--- src/rtl/cmp_result_filter.sv ---
// cmp_result_filter: de-glitches comparator gt/eq/lt flags into a committed relation
// with illegal-code detection and saturating per-relation commit counters.
module cmp_result_filter #(
    parameter int STABLE_N = 3,
    parameter int CNT_W    = 8
) (
    input  logic             clk,
    input  logic             rst,
    input  logic             in_valid,
    input  logic             gt,
    input  logic             eq,
    input  logic             lt,
    input  logic             clr,
    output logic             st_gt,
    output logic             st_eq,
    output logic             st_lt,
    output logic             st_valid,
    output logic             change,
    output logic             err,
    output logic [CNT_W-1:0] cnt_gt,
    output logic [CNT_W-1:0] cnt_eq,
    output logic [CNT_W-1:0] cnt_lt
);
    localparam int RW = $clog2(STABLE_N + 1);
    localparam logic [RW-1:0] RUN_MAX = RW'(STABLE_N);
    localparam logic [CNT_W-1:0] CNT_MAX = '1;
    // Candidate shares the state encoding; S_INIT doubles as "no candidate".
    localparam logic [1:0] S_INIT = 2'd0, S_GT = 2'd1, S_EQ = 2'd2, S_LT = 2'd3;

    logic [1:0]       state_q, state_d, cand_q, cand_d, code;
    logic [RW-1:0]    run_q, run_d;
    logic             change_q, change_d, err_q, err_d, legal, commit;
    logic [CNT_W-1:0] cnt_gt_q, cnt_gt_d, cnt_eq_q, cnt_eq_d, cnt_lt_q, cnt_lt_d;

    always_comb begin
        legal    = (gt ^ eq ^ lt) && !(gt && eq && lt);
        code     = gt ? S_GT : eq ? S_EQ : S_LT;
        state_d  = state_q;
        cand_d   = cand_q;
        run_d    = run_q;
        err_d    = 1'b0;
        change_d = 1'b0;
        commit   = 1'b0;
        if (in_valid && !legal) begin
            cand_d = S_INIT;
            run_d  = '0;
            err_d  = 1'b1;
        end else if (in_valid) begin
            cand_d = code;
            run_d  = (code != cand_q) ? RW'(1) : (run_q == RUN_MAX) ? run_q : run_q + 1'b1;
            commit = (run_d == RUN_MAX) && (code != state_q);
        end
        if (commit) begin
            state_d  = code;
            change_d = 1'b1;
        end
        cnt_gt_d = clr ? '0 : (commit && code == S_GT && cnt_gt_q != CNT_MAX) ? cnt_gt_q + 1'b1 : cnt_gt_q;
        cnt_eq_d = clr ? '0 : (commit && code == S_EQ && cnt_eq_q != CNT_MAX) ? cnt_eq_q + 1'b1 : cnt_eq_q;
        cnt_lt_d = clr ? '0 : (commit && code == S_LT && cnt_lt_q != CNT_MAX) ? cnt_lt_q + 1'b1 : cnt_lt_q;
    end

    always_ff @(posedge clk) begin
        if (rst) begin
            state_q  <= S_INIT;
            cand_q   <= S_INIT;
            run_q    <= '0;
            change_q <= 1'b0;
            err_q    <= 1'b0;
            cnt_gt_q <= '0;
            cnt_eq_q <= '0;
            cnt_lt_q <= '0;
        end else begin
            state_q  <= state_d;
            cand_q   <= cand_d;
            run_q    <= run_d;
            change_q <= change_d;
            err_q    <= err_d;
            cnt_gt_q <= cnt_gt_d;
            cnt_eq_q <= cnt_eq_d;
            cnt_lt_q <= cnt_lt_d;
        end
    end

    assign st_gt    = state_q == S_GT;
    assign st_eq    = state_q == S_EQ;
    assign st_lt    = state_q == S_LT;
    assign st_valid = state_q != S_INIT;
    assign change   = change_q;
    assign err      = err_q;
    assign cnt_gt   = cnt_gt_q;
    assign cnt_eq   = cnt_eq_q;
    assign cnt_lt   = cnt_lt_q;
endmodule

--- config.mk ---
export PLATFORM = ihp-sg13g2
export DESIGN_NAME = cmp_result_filter
export DESIGN_NICKNAME = d
export VERILOG_FILES = /design/src/rtl/cmp_result_filter.sv
export SDC_FILE = /design/constraint.sdc
export NUM_CORES = 1
export LEC_CHECK = 0
export ABC_AREA = 1
export BUFFER_PORTS_ARGS = -buffer_cell sg13g2_buf_4
export CAP_MARGIN = 30
export CORE_ASPECT_RATIO = 0.9
export CORE_MARGIN = 24
export CORE_UTILIZATION = 38
export CTS_CLUSTER_SIZE = 6
export DETAILED_ROUTE_END_ITERATION = 10
export SETUP_SLACK_MARGIN = 0.5
export SYNTH_ARGS = -nofsm -noshare
export SYNTH_HDL_FRONTEND = slang
export SYNTH_SLANG_ARGS = --single-unit
--- constraint.sdc ---
create_clock -name clk -period 1.1 [get_ports clk]
set_input_delay 0.165 -clock clk [delete_from_list [all_inputs] [get_ports clk]]
set_output_delay 0.165 -clock clk [all_outputs]
set_load 0.005 [all_outputs]
--- ihp-sg13g2_excerpts/config.mk ---
# Some lines of ihp-sg13g2/config.mk
# A value set with ?= is a default, which the design's own settings replace.
export DONT_USE_CELLS += \
sg13g2_lgcp_1 \
sg13g2_sighold \
sg13g2_slgcp_1 \
sg13g2_dfrbp_2
export MIN_ROUTING_LAYER    ?= Metal2
export MAX_ROUTING_LAYER    ?= Metal5
--- ihp-sg13g2_excerpts/tech.lef ---
# Some lines of ihp-sg13g2/lef/sg13g2_tech.lef
LAYER Metal1
  TYPE ROUTING ;
  DIRECTION HORIZONTAL ;
  PITCH 0.42 ;
  WIDTH 0.16 ;
END Metal1
LAYER Metal2
  TYPE ROUTING ;
  DIRECTION VERTICAL ;
  PITCH 0.48 ;
  WIDTH 0.20 ;
END Metal2
LAYER Metal3
  TYPE ROUTING ;
  DIRECTION HORIZONTAL ;
  PITCH 0.42 ;
  WIDTH 0.20 ;
END Metal3
LAYER Metal4
  TYPE ROUTING ;
  DIRECTION VERTICAL ;
  PITCH 0.48 ;
  WIDTH 0.20 ;
END Metal4
LAYER Metal5
  TYPE ROUTING ;
  DIRECTION HORIZONTAL ;
  PITCH 0.42 ;
  WIDTH 0.20 ;
END Metal5
# Some lines of ihp-sg13g2/lef/sg13g2_stdcell.lef
SITE CoreSite
  CLASS CORE ;
  SIZE 0.48 BY 3.78 ;
END CoreSite
--- ihp-sg13g2_excerpts/setRC.tcl ---
# Some lines of ihp-sg13g2/setRC.tcl
# Resistance in kohm and capacitance in pF, per um of wire. Final timing uses extracted values instead.
set_layer_rc -layer Metal2 -resistance 2.53519E-03 -capacitance 1.69121E-04
set_layer_rc -layer Metal3 -resistance 1.54329E-03 -capacitance 1.82832E-04
set_layer_rc -layer Metal4 -resistance 6.31424E-04 -capacitance 1.66454E-04
set_layer_rc -layer Metal5 -resistance 6.84051E-04 -capacitance 8.57431E-05
set_wire_rc -signal -resistance 2.07259E-03 -capacitance 1.73072E-04
set_wire_rc -clock -resistance 2.48603E-03 -capacitance 1.44812E-04
--- ihp-sg13g2_excerpts/cells.lib ---
/* Parts of the Liberty data used for synthesis and timing (excerpt, values as in the source).
   Cells: for some kinds of gate, the type with the most instances after synthesis (run 1). Some
   cells of the worst setup path after synthesis (run 1) are included. Delay tables are given for
   some arcs of that path, cut to the rows and columns near its slews and loads. The other tables
   are samples, cut to their first index points. Everything else is left out. */
/* ihp-sg13g2/lib/sg13g2_stdcell_typ_1p20V_25C.lib */
library (sg13g2_stdcell_typ_1p20V_25C) {
  delay_model : table_lookup;
  capacitive_load_unit (1,pf);
  leakage_power_unit : "1pW";
  time_unit : "1ns";
  voltage_unit : "1V";
  nom_temperature : 25;
  nom_voltage : 1.2;
  operating_conditions (sg13g2_stdcell_typ_1p20V_25C) {
    process : 1;
    temperature : 25;
    voltage : 1.2;
  }
  power_lut_template (POWER_7x7ds1) {
    variable_1 : input_transition_time;
    variable_2 : total_output_net_capacitance;
  }
  lu_table_template (TIMING_DELAY_7x7ds1) {
    variable_1 : input_net_transition;
    variable_2 : total_output_net_capacitance;
  }
  power_lut_template (passive_POWER_7x1ds1) {
    variable_1 : input_transition_time;
  }
  cell (sg13g2_a21oi_1) {
    area : 9.072;
    pin (Y) {
      direction : "output";
      function : "!((A1*A2)+B1)";
      timing () {
        related_pin : "A1";
        timing_sense : negative_unate;
        timing_type : combinational;
        cell_rise (TIMING_DELAY_7x7ds1) {
          index_1 ("0.0186, 0.0966, 0.174");
          index_2 ("0.001, 0.0234");
          values ( \
            "0.0469102, 0.178703", \
            "0.0726478, 0.211162", \
            "0.0867366, 0.238452" \
          );
        }
      }
    }
    pin (A1) {
      direction : "input";
      capacitance : 0.00301392;
      rise_capacitance : 0.00298592;
      fall_capacitance : 0.00304192;
    }
    pin (A2) {
      direction : "input";
      capacitance : 0.00304949;
      rise_capacitance : 0.00309582;
      fall_capacitance : 0.00300316;
    }
    pin (B1) {
      direction : "input";
      capacitance : 0.00287829;
      rise_capacitance : 0.0029488;
      fall_capacitance : 0.00280779;
    }
  }
  cell (sg13g2_dfrbpq_1) {
    area : 48.9888;
    cell_leakage_power : 510.516;
    pin (Q) {
      direction : "output";
      function : "IQ";
      timing () {
        related_pin : "CLK";
        timing_sense : non_unate;
        timing_type : rising_edge;
        cell_rise (TIMING_DELAY_7x7ds1) {
          index_1 ("0.0186, 0.0966");
          index_2 ("0.001, 0.0234");
          values ( \
            "0.156312, 0.221556", \
            "0.193883, 0.259702" \
          );
        }
      }
    }
    pin (CLK) {
      direction : "input";
      capacitance : 0.00276968;
      rise_capacitance : 0.00296935;
      fall_capacitance : 0.00253673;
      internal_power () {
        rise_power (passive_POWER_7x1ds1) {
          index_1 ("0.0186, 0.0966");
          values ( \
            "0.0110468, 0.0106605" \
          );
        }
      }
    }
    pin (D) {
      direction : "input";
      capacitance : 0.00141962;
      rise_capacitance : 0.00140953;
      fall_capacitance : 0.00142972;
    }
    pin (RESET_B) {
      direction : "input";
      capacitance : 0.00508666;
      rise_capacitance : 0.00509659;
      fall_capacitance : 0.00507838;
    }
    ff (IQ,IQN) {
      clear : "RESET_B'";
      clocked_on : "CLK";
      next_state : "D";
    }
  }
  cell (sg13g2_inv_1) {
    area : 5.4432;
    cell_leakage_power : 63.0032;
    pin (Y) {
      direction : "output";
      function : "!(A)";
      timing () {
        related_pin : "A";
        timing_sense : negative_unate;
        timing_type : combinational;
        cell_rise (TIMING_DELAY_7x7ds1) {
          index_1 ("0.0186, 0.0966, 0.174");
          index_2 ("0.001, 0.0234, 0.039");
          values ( \
            "0.0205647, 0.0848969, 0.128137", \
            "0.0398334, 0.127379, 0.172342", \
            "0.0494593, 0.16103, 0.211237" \
          );
        }
      }
    }
    pin (A) {
      direction : "input";
      capacitance : 0.00286745;
      rise_capacitance : 0.0029192;
      fall_capacitance : 0.00281571;
    }
  }
  cell (sg13g2_nand2_1) {
    area : 7.2576;
    cell_leakage_power : 81.2456;
    pin (Y) {
      direction : "output";
      function : "!(A*B)";
      timing () {
        related_pin : "A";
        timing_sense : negative_unate;
        timing_type : combinational;
        cell_fall (TIMING_DELAY_7x7ds1) {
          index_1 ("0.0186, 0.0966, 0.174");
          index_2 ("0.001, 0.0234");
          values ( \
            "0.0301493, 0.124142", \
            "0.0529312, 0.165599", \
            "0.0657727, 0.201198" \
          );
        }
      }
      timing () {
        related_pin : "B";
        timing_sense : negative_unate;
        timing_type : combinational;
        cell_fall (TIMING_DELAY_7x7ds1) {
          index_1 ("0.0186, 0.0966");
          index_2 ("0.001, 0.0234");
          values ( \
            "0.0350609, 0.128175", \
            "0.0596944, 0.16506" \
          );
        }
      }
      internal_power () {
        related_pin : "B";
        rise_power (POWER_7x7ds1) {
          index_1 ("0.0186, 0.0966, 0.174");
          index_2 ("0.001, 0.0234");
          values ( \
            "0.00191815, 0.00206323", \
            "0.00176814, 0.00192937", \
            "0.00188254, 0.00186873" \
          );
        }
      }
    }
    pin (A) {
      direction : "input";
      capacitance : 0.00288593;
      rise_capacitance : 0.00292764;
      fall_capacitance : 0.00284422;
    }
    pin (B) {
      direction : "input";
      capacitance : 0.00297812;
      rise_capacitance : 0.00309603;
      fall_capacitance : 0.0028602;
    }
  }
  cell (sg13g2_nand2_2) {
    area : 10.8864;
    pin (Y) {
      direction : "output";
      function : "!(A*B)";
      timing () {
        related_pin : "B";
        timing_sense : negative_unate;
        timing_type : combinational;
        cell_rise (TIMING_DELAY_7x7ds1) {
          index_1 ("0.0966, 0.174, 0.3294");
          index_2 ("0.001, 0.0468");
          values ( \
            "0.0487727, 0.133504", \
            "0.0611994, 0.168046", \
            "0.0776601, 0.22231" \
          );
        }
      }
    }
    pin (A) {
      direction : "input";
      capacitance : 0.00559162;
      rise_capacitance : 0.00568422;
      fall_capacitance : 0.00549903;
    }
    pin (B) {
      direction : "input";
      capacitance : 0.00571313;
      rise_capacitance : 0.00595231;
      fall_capacitance : 0.00547395;
    }
  }
  cell (sg13g2_nor2b_1) {
    area : 9.072;
    pin (Y) {
      direction : "output";
      function : "!(A+!B_N)";
      timing () {
        related_pin : "A";
        timing_sense : negative_unate;
        timing_type : combinational;
        cell_rise (TIMING_DELAY_7x7ds1) {
          index_1 ("0.0186, 0.0966");
          index_2 ("0.001, 0.0234");
          values ( \
            "0.035322, 0.168088", \
            "0.0582541, 0.20336" \
          );
        }
      }
    }
    pin (A) {
      direction : "input";
      capacitance : 0.00292348;
      rise_capacitance : 0.00299738;
      fall_capacitance : 0.00284958;
    }
    pin (B_N) {
      direction : "input";
      capacitance : 0.00226593;
      rise_capacitance : 0.00229613;
      fall_capacitance : 0.00223574;
    }
  }
}
# After elaboration in Yosys (flattened, before gate mapping)
# Cells that the tools add are included.
# op_classes
add_sub_neg	4
eq_ne	13
mux	8
bitwise_logic	2
n_reduce_logical	16
# op_table
operator	n
$add A8 B1 Y8 const B	3
$ne A8 B8 Y1 const B	3
$eq A2 B2 Y1 const B	6
$logic_and A1 B1 Y1	11
$mux W2	3
$mux W1	5
$eq A2 B1 Y1 const B	2
$ne A2 B2 Y1	2
$reduce_or A2 Y1	2
$add A2 B1 Y2 const B	1
$logic_not A1 Y1	2
$reduce_bool A2 Y1	1
$xor A1 B1 Y1	2
# word_totals
register_bits	32
input_bits	7
output_inout_bits	30
elab_cells	51

# Longest topological paths before layout
# Gate-level depths: netlist (run 1).
# logic_depth
word_depth	10
mapped_depth	11

# Least setup slack after synthesis (run 1)
# OpenSTA, ideal clock, no wires.
# synth_timing
path_kind	register to register
from	reg cnt_lt_q[1], in the netlist cnt_lt[1]
to	reg cnt_lt_q[3], in the netlist cnt_lt[3]
setup_ps	126
t_arrival_ps	1029
required_ps	974
setup_slack_ps	-55
stages_incl_launch_ff	11
path_cell_list	dfrbpq_1 > nand2_1 > inv_1 > nand2_1 > nor2b_1 > nand2b_1 > nor2b_1 > nand2_1 > nand2_2 > nand2_1 > a21oi_1
# synth_between
elab_chain_len	2
word_cells_on_any_way	3
classes_between	1 x add/sub; 1 x eq/ne; 1 x reduce/logical
# synth_lines
element	line	rtl
start, declared	33	logic [CNT_W-1:0] cnt_gt_q, cnt_gt_d, cnt_eq_q, cnt_eq_d, cnt_lt_q, cnt_lt_d;
start signal, assigned	80	cnt_lt_q <= cnt_lt_d;
branches (longest 2 deep; another with $add A8 B1 Y8)	n/a	
# Parallel ways; which one is timed is not known.
# A chain may end at the register's enable or synchronous reset.

# Final worst setup path (run 1)
# layout_timing
from	reg cand_q[1]
to	reg cnt_lt_q[5], in the netlist cnt_lt[5]
# layout_between
elab_chain_len	8
# layout_lines
element	line	rtl
start, declared	30	logic [1:0] state_q, state_d, cand_q, cand_d, code;
start signal, assigned	74	cand_q <= cand_d;
$ne A2 B2 Y1	50	run_d = (code != cand_q) ? RW'(1) : (run_q == RUN_MAX) ? run_q : run_q + 1'b1;
$mux W2	50	
$eq A2 B2 Y1	51	commit = (run_d == RUN_MAX) && (code != state_q);
$logic_and A1 B1 Y1	51	
$mux W1	48	end else if (in_valid) begin
$mux W1	44	if (in_valid && !legal) begin
$logic_and A1 B1 Y1 (2 in a row)	59	cnt_lt_d = clr ? '0 : (commit && code == S_LT && cnt_lt_q != CNT_MAX) ? cnt_lt_q + 1'b1 : cnt_lt_q;
# No other way between the ends.

# Cells and area after synthesis (run 1), for the excerpt's cell types
# synth_cells_by_type
lib_cell	n	total_area_um2
nand2_1	60	435.5
dfrbpq_1	32	1567.6
inv_1	26	141.5
a21oi_1	25	226.8
nor2b_1	7	63.5
nand2_2	2	21.8
types not in the excerpt (14)	81	791.1
total	233	3247.8

# Worst setup path after synthesis (run 1), arc by arc
# OpenSTA, ideal clock, no wires.
# synth_path_start
path_kind	register to register
launch_clk_at_ns	0.0000
# synth_path_arcs
lib_cell	arc	edge_in_out	input_transition_ns	load_pF	cell_delay_ns	out_arrival_ns
dfrbpq_1	CLK->Q	rise->rise	0.0000	0.0110	0.1766	0.1766
nand2_1	B->Y	rise->fall	0.0557	0.0079	0.0772	0.2537
inv_1	A->Y	fall->rise	0.0620	0.0060	0.0487	0.3024
nand2_1	A->Y	rise->fall	0.0409	0.0079	0.0673	0.3698
nor2b_1	A->Y	fall->rise	0.0599	0.0113	0.1115	0.4812
nand2b_1	B->Y	rise->fall	0.1156	0.0079	0.0989	0.5801
nor2b_1	A->Y	fall->rise	0.0685	0.0090	0.1003	0.6804
nand2_1	A->Y	rise->fall	0.0994	0.0200	0.1494	0.8298
nand2_2	B->Y	fall->rise	0.1297	0.0177	0.0885	0.9183
nand2_1	A->Y	rise->fall	0.0682	0.0030	0.0543	0.9726
a21oi_1	A1->Y	fall->rise	0.0393	0.0014	0.0562	1.0288
# synth_capture
t_arrival_ns	1.0288
required_ns	0.9738
setup_slack_ns	-0.0550

==> results of run 1 <==
==> Yosys cell counts <==
library cell  number  area (um^2)
dfrbpq_1          32         1570
nand2b_1           2         18.1
nor3_1             8         72.6
buf_2              2         18.1
buf_1              2         14.5
nor2b_1            7         63.5
nand2_1           60          435
a21oi_1           25          227
inv_8              1         18.1
and2_1             1         9.07
nor4_1             1         10.9
nand2_2            2         21.8
a221oi_1           1         14.5
nand3_1           25          227
xor2_1             5         72.6
nor3_2             2         32.7
tiehi              1         7.26
xnor2_1            8          116
nor2_1            22          160
inv_1             26          142
==> per-layer routing <==
metal   GRT usage  vias up
Metal4          0        0
Metal3     0.0812       21
Metal5          0        -
Metal1          -     1064
Metal2      0.135      803
==> worst max-delay path by stage <==
| stage | start | to | slack [ns] | cells after the start |
|---|---|---|---|---|
| floorplan | gt | cnt_lt[2]$_SDFFE_PP0P_ | -0.01 | 8 |
| global placement | gt | cnt_gt[2]$_SDFFE_PP0P_ | -0.20 | 9 |
| detailed placement | gt | cnt_gt[3]$_SDFFE_PP0P_ | -0.21 | 9 |
| CTS | cand_q[1]$_SDFFE_PP0P_ | cnt_lt[5]$_SDFFE_PP0P_ | -0.06 | 7 |
| global route | cand_q[1]$_SDFFE_PP0P_ | cnt_gt[6]$_SDFFE_PP0P_ | -0.17 | 9 |
| finish | cand_q[1]$_SDFFE_PP0P_ | cnt_lt[5]$_SDFFE_PP0P_ | -0.07 | 7 |
==> stage by stage <==
stage               instance area, um^2  TNS (ns)  setup WS, ns
floorplan                          3560   -0.0116       -0.0116
detailed placement                 4470     -3.40        -0.208
CTS                                5230    -0.451       -0.0631
finish                             5630    -0.782       -0.0668
global route                       5630     -2.70        -0.165
global placement                   4470     -2.98        -0.196
==> cells in the final DEF, fill, tap and decap left out, types with 11 or more instances in the layout <==
master,synthesis,final
a21oi_1,25,17
buf_1,2,61
buf_2,2,11
buf_4,0,15
buf_8,0,44
dfrbpq_2,0,27
inv_1,26,18
nand2_1,60,41
nand2_2,2,21
nand3_1,25,25
nor2_1,22,16
tiehi,1,32
==> power groups by stage <==
stage / clock network (mW) / registers, mW / logic (mW)
global placement: 0 / 1.60 / 0.104
floorplan: 0 / 1.60 / 0.0553
detailed placement: 0 / 1.60 / 0.104
CTS: 0.602 / 1.59 / 0.127
finish: 0.580 / 1.59 / 0.143
global route: 0.651 / 1.59 / 0.159
==> logic make-up (layout without fill, tap and decap cells) <==
family	Yosys count	after routing
flops	32	32
xor+xnor	13	13
other cells	1	32
buf+inv	31	160
compound gates	26	26
simple gates	130	130
==> registers in the layout, indices dropped and copies added, names as in the netlist <==
register  flops
cnt_eq        8
change        1
cnt_lt        8
run_q         2
err           1
cand_q        2
cnt_gt        8
state_q       2
==> cell type report <==
class | count | area, um^2 | area share
Tie cell | 32 | 232 | 0.0412
Inverter | 27 | 209 | 0.0370
Multi-Input combinational cell | 169 | 1690 | 0.299
Sequential cell | 32 | 1620 | 0.287
Timing Repair Buffer | 124 | 1760 | 0.312
Clock buffer | 9 | 131 | 0.0232
==> what timing repair did <==
item                                    in CTS  in global routing
hold buffers                                 0                  0
resized for setup                           91                 51
setup buffers                               17                 11
pin swaps                                   21                 13
endpoints found under the setup margin      61                 62
endpoints found under the hold margin        0                  0
==> worst register-to-register path, stage by stage, from the launching register on <==
cell	delay, ns
dfrbpq_2	0.19
xor2_1	0.12
nor2b_2	0.14
nand2_2	0.09
nor3_2	0.17
buf_2	0.15
nand3_1	0.09
a21oi_1	0.09
==> flow_summary.ini, run 1 <==
[finish]
post-route-util = 0.695
drive_gt1_frac = 0.399
n_antenna_cell = 0
area_delta_synth_final_pct = 73.4
instances_no_fill = 393
layout.nets = 402
fillers = 389

[worst_hold_path]
hold_path_class = input pin to flip-flop
holdPathEnd = err$_SDFF_PP0_
min_path_cells = 2
hold_path.startpoint = rst

[timing]
fmax_mhz = 857
slew_viol_final = 0
finalHoldViolations = 0
post-route-period-util = 1.06
skew_ns = 0.00357
setup_slack_ns = -0.0668
setup_viol = 21
timing.hold.ws_ns = 0.0974
final.min_clock_period_ns = 1.17
drv_fanout = 0
max_slew_margin = 0.920
worstMarginPinSlew_ns = 0.200
rsz0062_at_grt = true

[route]
vias = 1888
antenna_left = 0
routed.top_layer = Metal4
metal2_length_um = 4180
first_iter_violations = 80
vias_per_cell = 4.80
metal4_length_um = 80
wire_per_inst_um = 18.6
post-route-drc-count = 0
wirelength_um = 7290
wl_metal3_um = 3030
dr.pass1.iters = 4

[yosys]
synth.avg_cell_area_um2 = 13.9
synth_comb_area_leader = simple AND/OR/NAND/NOR gates
synthDistinctLibCells = 20
yosysWarnings = 1
syn_inst = 233
synth_xor_area_frac = 0.0581
ys_ff_latch = 32
synth-compound-area-share = 0.0743
seq_area_frac_synth = 0.483
yosys.area_share.simple = 0.323
yosys-mux-area-fraction = 0
netlist_area_um2 = 3250

[flow_run]
drv_cap = 0

[run_status]
status = finished, violations left
violations = setup timing

[setup_path]
crit_arrival_ns = 1.26
timing.rr.end = cnt_lt[5]$_SDFFE_PP0P_
worst_setup_path_start_kind = flip-flop
end_kind = flip-flop
max_stage_delay_ns = 0.19
r2r_slack_ns = -0.07
rr_worst_depth = 7
cp_cell_sequence = xor2_1 -> nor2b_2 -> nand2_2 -> nor3_2 -> buf_2 -> nand3_1 -> a21oi_1
cp_max_fo = 5
crit_type = flip-flop to flip-flop
path_delay_family = simple AND/OR/NAND/NOR gates
r2r-start = cand_q[1]$_SDFFE_PP0P_
slowest_stage = dfrbpq_2
crit_required_ns = 1.19
cp_num_buf_inv = 1

[die]
start_util = 0.401
fp.dieH_um = 136
num_rows = 22
tap_cells = 0
die_area_um2 = 19700
coreArea_um2 = 8100
ios = 37
die_w_um = 145

[pwr]
p_sw_mw = 0.363
pwr-share-seq = 0.688
p_clk_frac = 0.250
power_frac_comb = 0.062
p_leak_nw = 209
swShare = 0.157
internal_power_mw = 1.95
power_density_nw_per_um2 = 411
worst_ir_drop_vdd_v = 0.00476
total_power_mw = 2.32

[clock_tree]
cts_sinks = 32
numCtsBuffers = 9
cts_tree = built
clk_path_buf_depth = 2
clk_latency_ns = 0.22
htree_levels = 3
path_clk_slew_ns = 0.04
cts-root-buf = buf_4

[grt]
grt_pass1_wl_um = 11400
grt_max_degree = 9
antenna_found_initial = 0
grt_pass1_vias = 1908
gr-total-overflow = 0
grt_usage = 0.0523

[place]
routabilityCongestion = 0.510
dp.cells = 356
post-dp-hpwl_um = 5150
port_buffers = 36
Note: power is estimated with default switching activity, not from simulation.
==> run 2: changes to the inputs <==
--- a/config.mk
+++ b/config.mk
@@ -11,6 +11,7 @@
 export CORE_ASPECT_RATIO = 0.9
 export CORE_MARGIN = 24
 export CORE_UTILIZATION = 38
+export CTS_BUF_LIST = sg13g2_buf_8
 export CTS_CLUSTER_SIZE = 6
 export DETAILED_ROUTE_END_ITERATION = 10
 export SETUP_SLACK_MARGIN = 0.5
==> run 2 against run 1 <==
The run still ends with setup timing unresolved. Clock-buffer cell count unchanged. Combinational power hardly changed. Hold slack gained 0.056 ns. Cell count is 0.76% higher. First-iteration DRC count fell by 13%. Non-clock buffer count is 3 higher. Sequential power about the same. Die area is the same. Total power grew 15%. Via count up 0.32%. Clock power up 59%. Design area increased by 2.3%. Largest cell class unchanged. Highest routed layer unchanged.
==> flow_summary.ini, run 2 (synthesis gave the netlist of run 1 again) <==
[clock_tree]
path_clk_slew_ns = 0.03
clk_latency_ns = 0.17
cts-root-buf = buf_8
numCtsBuffers = 9
clk_path_buf_depth = 2
htree_levels = 3
cts_tree = built
cts_sinks = 32

[route]
vias_per_cell = 4.78
wl_metal3_um = 3060
wire_per_inst_um = 19.2
metal4_length_um = 154
metal2_length_um = 4400
dr.pass1.iters = 4
vias = 1894
first_iter_violations = 70
routed.top_layer = Metal4
post-route-drc-count = 0
antenna_left = 0
wirelength_um = 7610

[die]
coreArea_um2 = 8100
die_area_um2 = 19700
start_util = 0.401
num_rows = 22
fp.dieH_um = 136
die_w_um = 145
ios = 37
tap_cells = 0

[pwr]
p_sw_mw = 0.408
pwr-share-seq = 0.599
p_leak_nw = 204
power_frac_comb = 0.054
swShare = 0.153
internal_power_mw = 2.26
p_clk_frac = 0.347
power_density_nw_per_um2 = 463
total_power_mw = 2.67
worst_ir_drop_vdd_v = 0.00558

[setup_path]
r2r-start = cand_q[1]$_SDFFE_PP0P_
crit_type = flip-flop to flip-flop
end_kind = flip-flop
startpoint = cand_q[1]$_SDFFE_PP0P_
cp_max_fo = 4
worst_setup_path_start_kind = flip-flop
crit_required_ns = 1.14
crit_arrival_ns = 1.22

[worst_hold_path]
hold_path.startpoint = rst
hold_path_class = input pin to flip-flop

[place]
port_buffers = 36
dp.cells = 356
routabilityCongestion = 0.510
place_area_um2 = 4470
place_ws_ns = -0.208
post-dp-hpwl_um = 5150

[finish]
layout.nets = 405
regArea_um2 = 1620
area_delta_synth_final_pct = 77.3
drive_gt1_frac = 0.407
instances_no_fill = 396
fillers = 380
multiInputGateArea_um2 = 1690
post-route-util = 0.711
final_common_cell = buf_1
final_area_um2 = 5760
final_cell_mix = 60 x buf_1, 54 x buf_8, 42 x nand2_1
n_antenna_cell = 0

[grt]
gr-total-overflow = 0
grt_usage = 0.0513
grt_pass1_vias = 1897
grt_pass1_wl_um = 11400
grt_max_degree = 9
antenna_found_initial = 0

[timing]
timing.hold.ws_ns = 0.153
skew_ns = 0.00234
setup_slack_ns = -0.0792
tns_ns = -0.870
post-route-period-util = 1.07
rsz0062_at_grt = true
worstMarginPinSlew_ns = 0.204
drv_fanout = 0
slew_viol_final = 0
max_slew_margin = 0.919
fmax_mhz = 848
finalHoldViolations = 0
final.min_clock_period_ns = 1.18
setup_viol = 20

[run_status]
status = finished, violations left
violations = setup timing

[flow_run]
drv_cap = 0
## run 2: changes by cell type in the layout (fill, tap and decap cells not counted), sizes merged
cell / delta
buf: +3
## run 2: path summary, 6_finish.rpt
check        slack, ns  depth (start not counted)                      to
max              -0.08                          7  cnt_eq[6]$_SDFFE_PP0P_
min               0.15                          2          err$_SDFF_PP0_
max reg2reg      -0.08                          7  cnt_eq[6]$_SDFFE_PP0P_
min reg2reg       0.30                          2  cnt_gt[6]$_SDFFE_PP0P_
## run 2: critical path: stages, from the launching register on
cell and delay (ns):
dfrbpq_2 0.19, xor2_1 0.12, nor2b_2 0.14, nand2_2 0.09, nor3_2 0.18, buf_2 0.14, nand3_1 0.10, a21oi_2 0.08
## run 2: what timing repair did
item,4_1_cts,5_1_grt
resized for setup,89,58
setup buffers,15,16
endpoints found under the setup margin,61,62
pin swaps,21,15
hold buffers,0,0
gates cloned,0,0
## run 2: final cells by class
cell class,instances,area share
sequential,32,0.281
clock buffer,9,0.0369
multi-input combinational,169,0.293
timing repair buffer,127,0.313
tie,32,0.0403
inverter,27,0.0362
## run 2: power groups by stage
stage | logic [mW] | registers (mW) | clock network (mW)
global placement | 0.104 | 1.60 | 0
global route | 0.158 | 1.60 | 0.995
floorplan | 0.0553 | 1.60 | 0
detailed placement | 0.104 | 1.60 | 0
finish | 0.144 | 1.60 | 0.925
CTS | 0.127 | 1.59 | 0.950
## run 2: routing by layer
metal | track usage | vias to the layer above
Metal1 | - | 1073
Metal5 | 0 | -
Metal2 | 0.130 | 803
Metal3 | 0.0819 | 18
Metal4 | 0 | 0
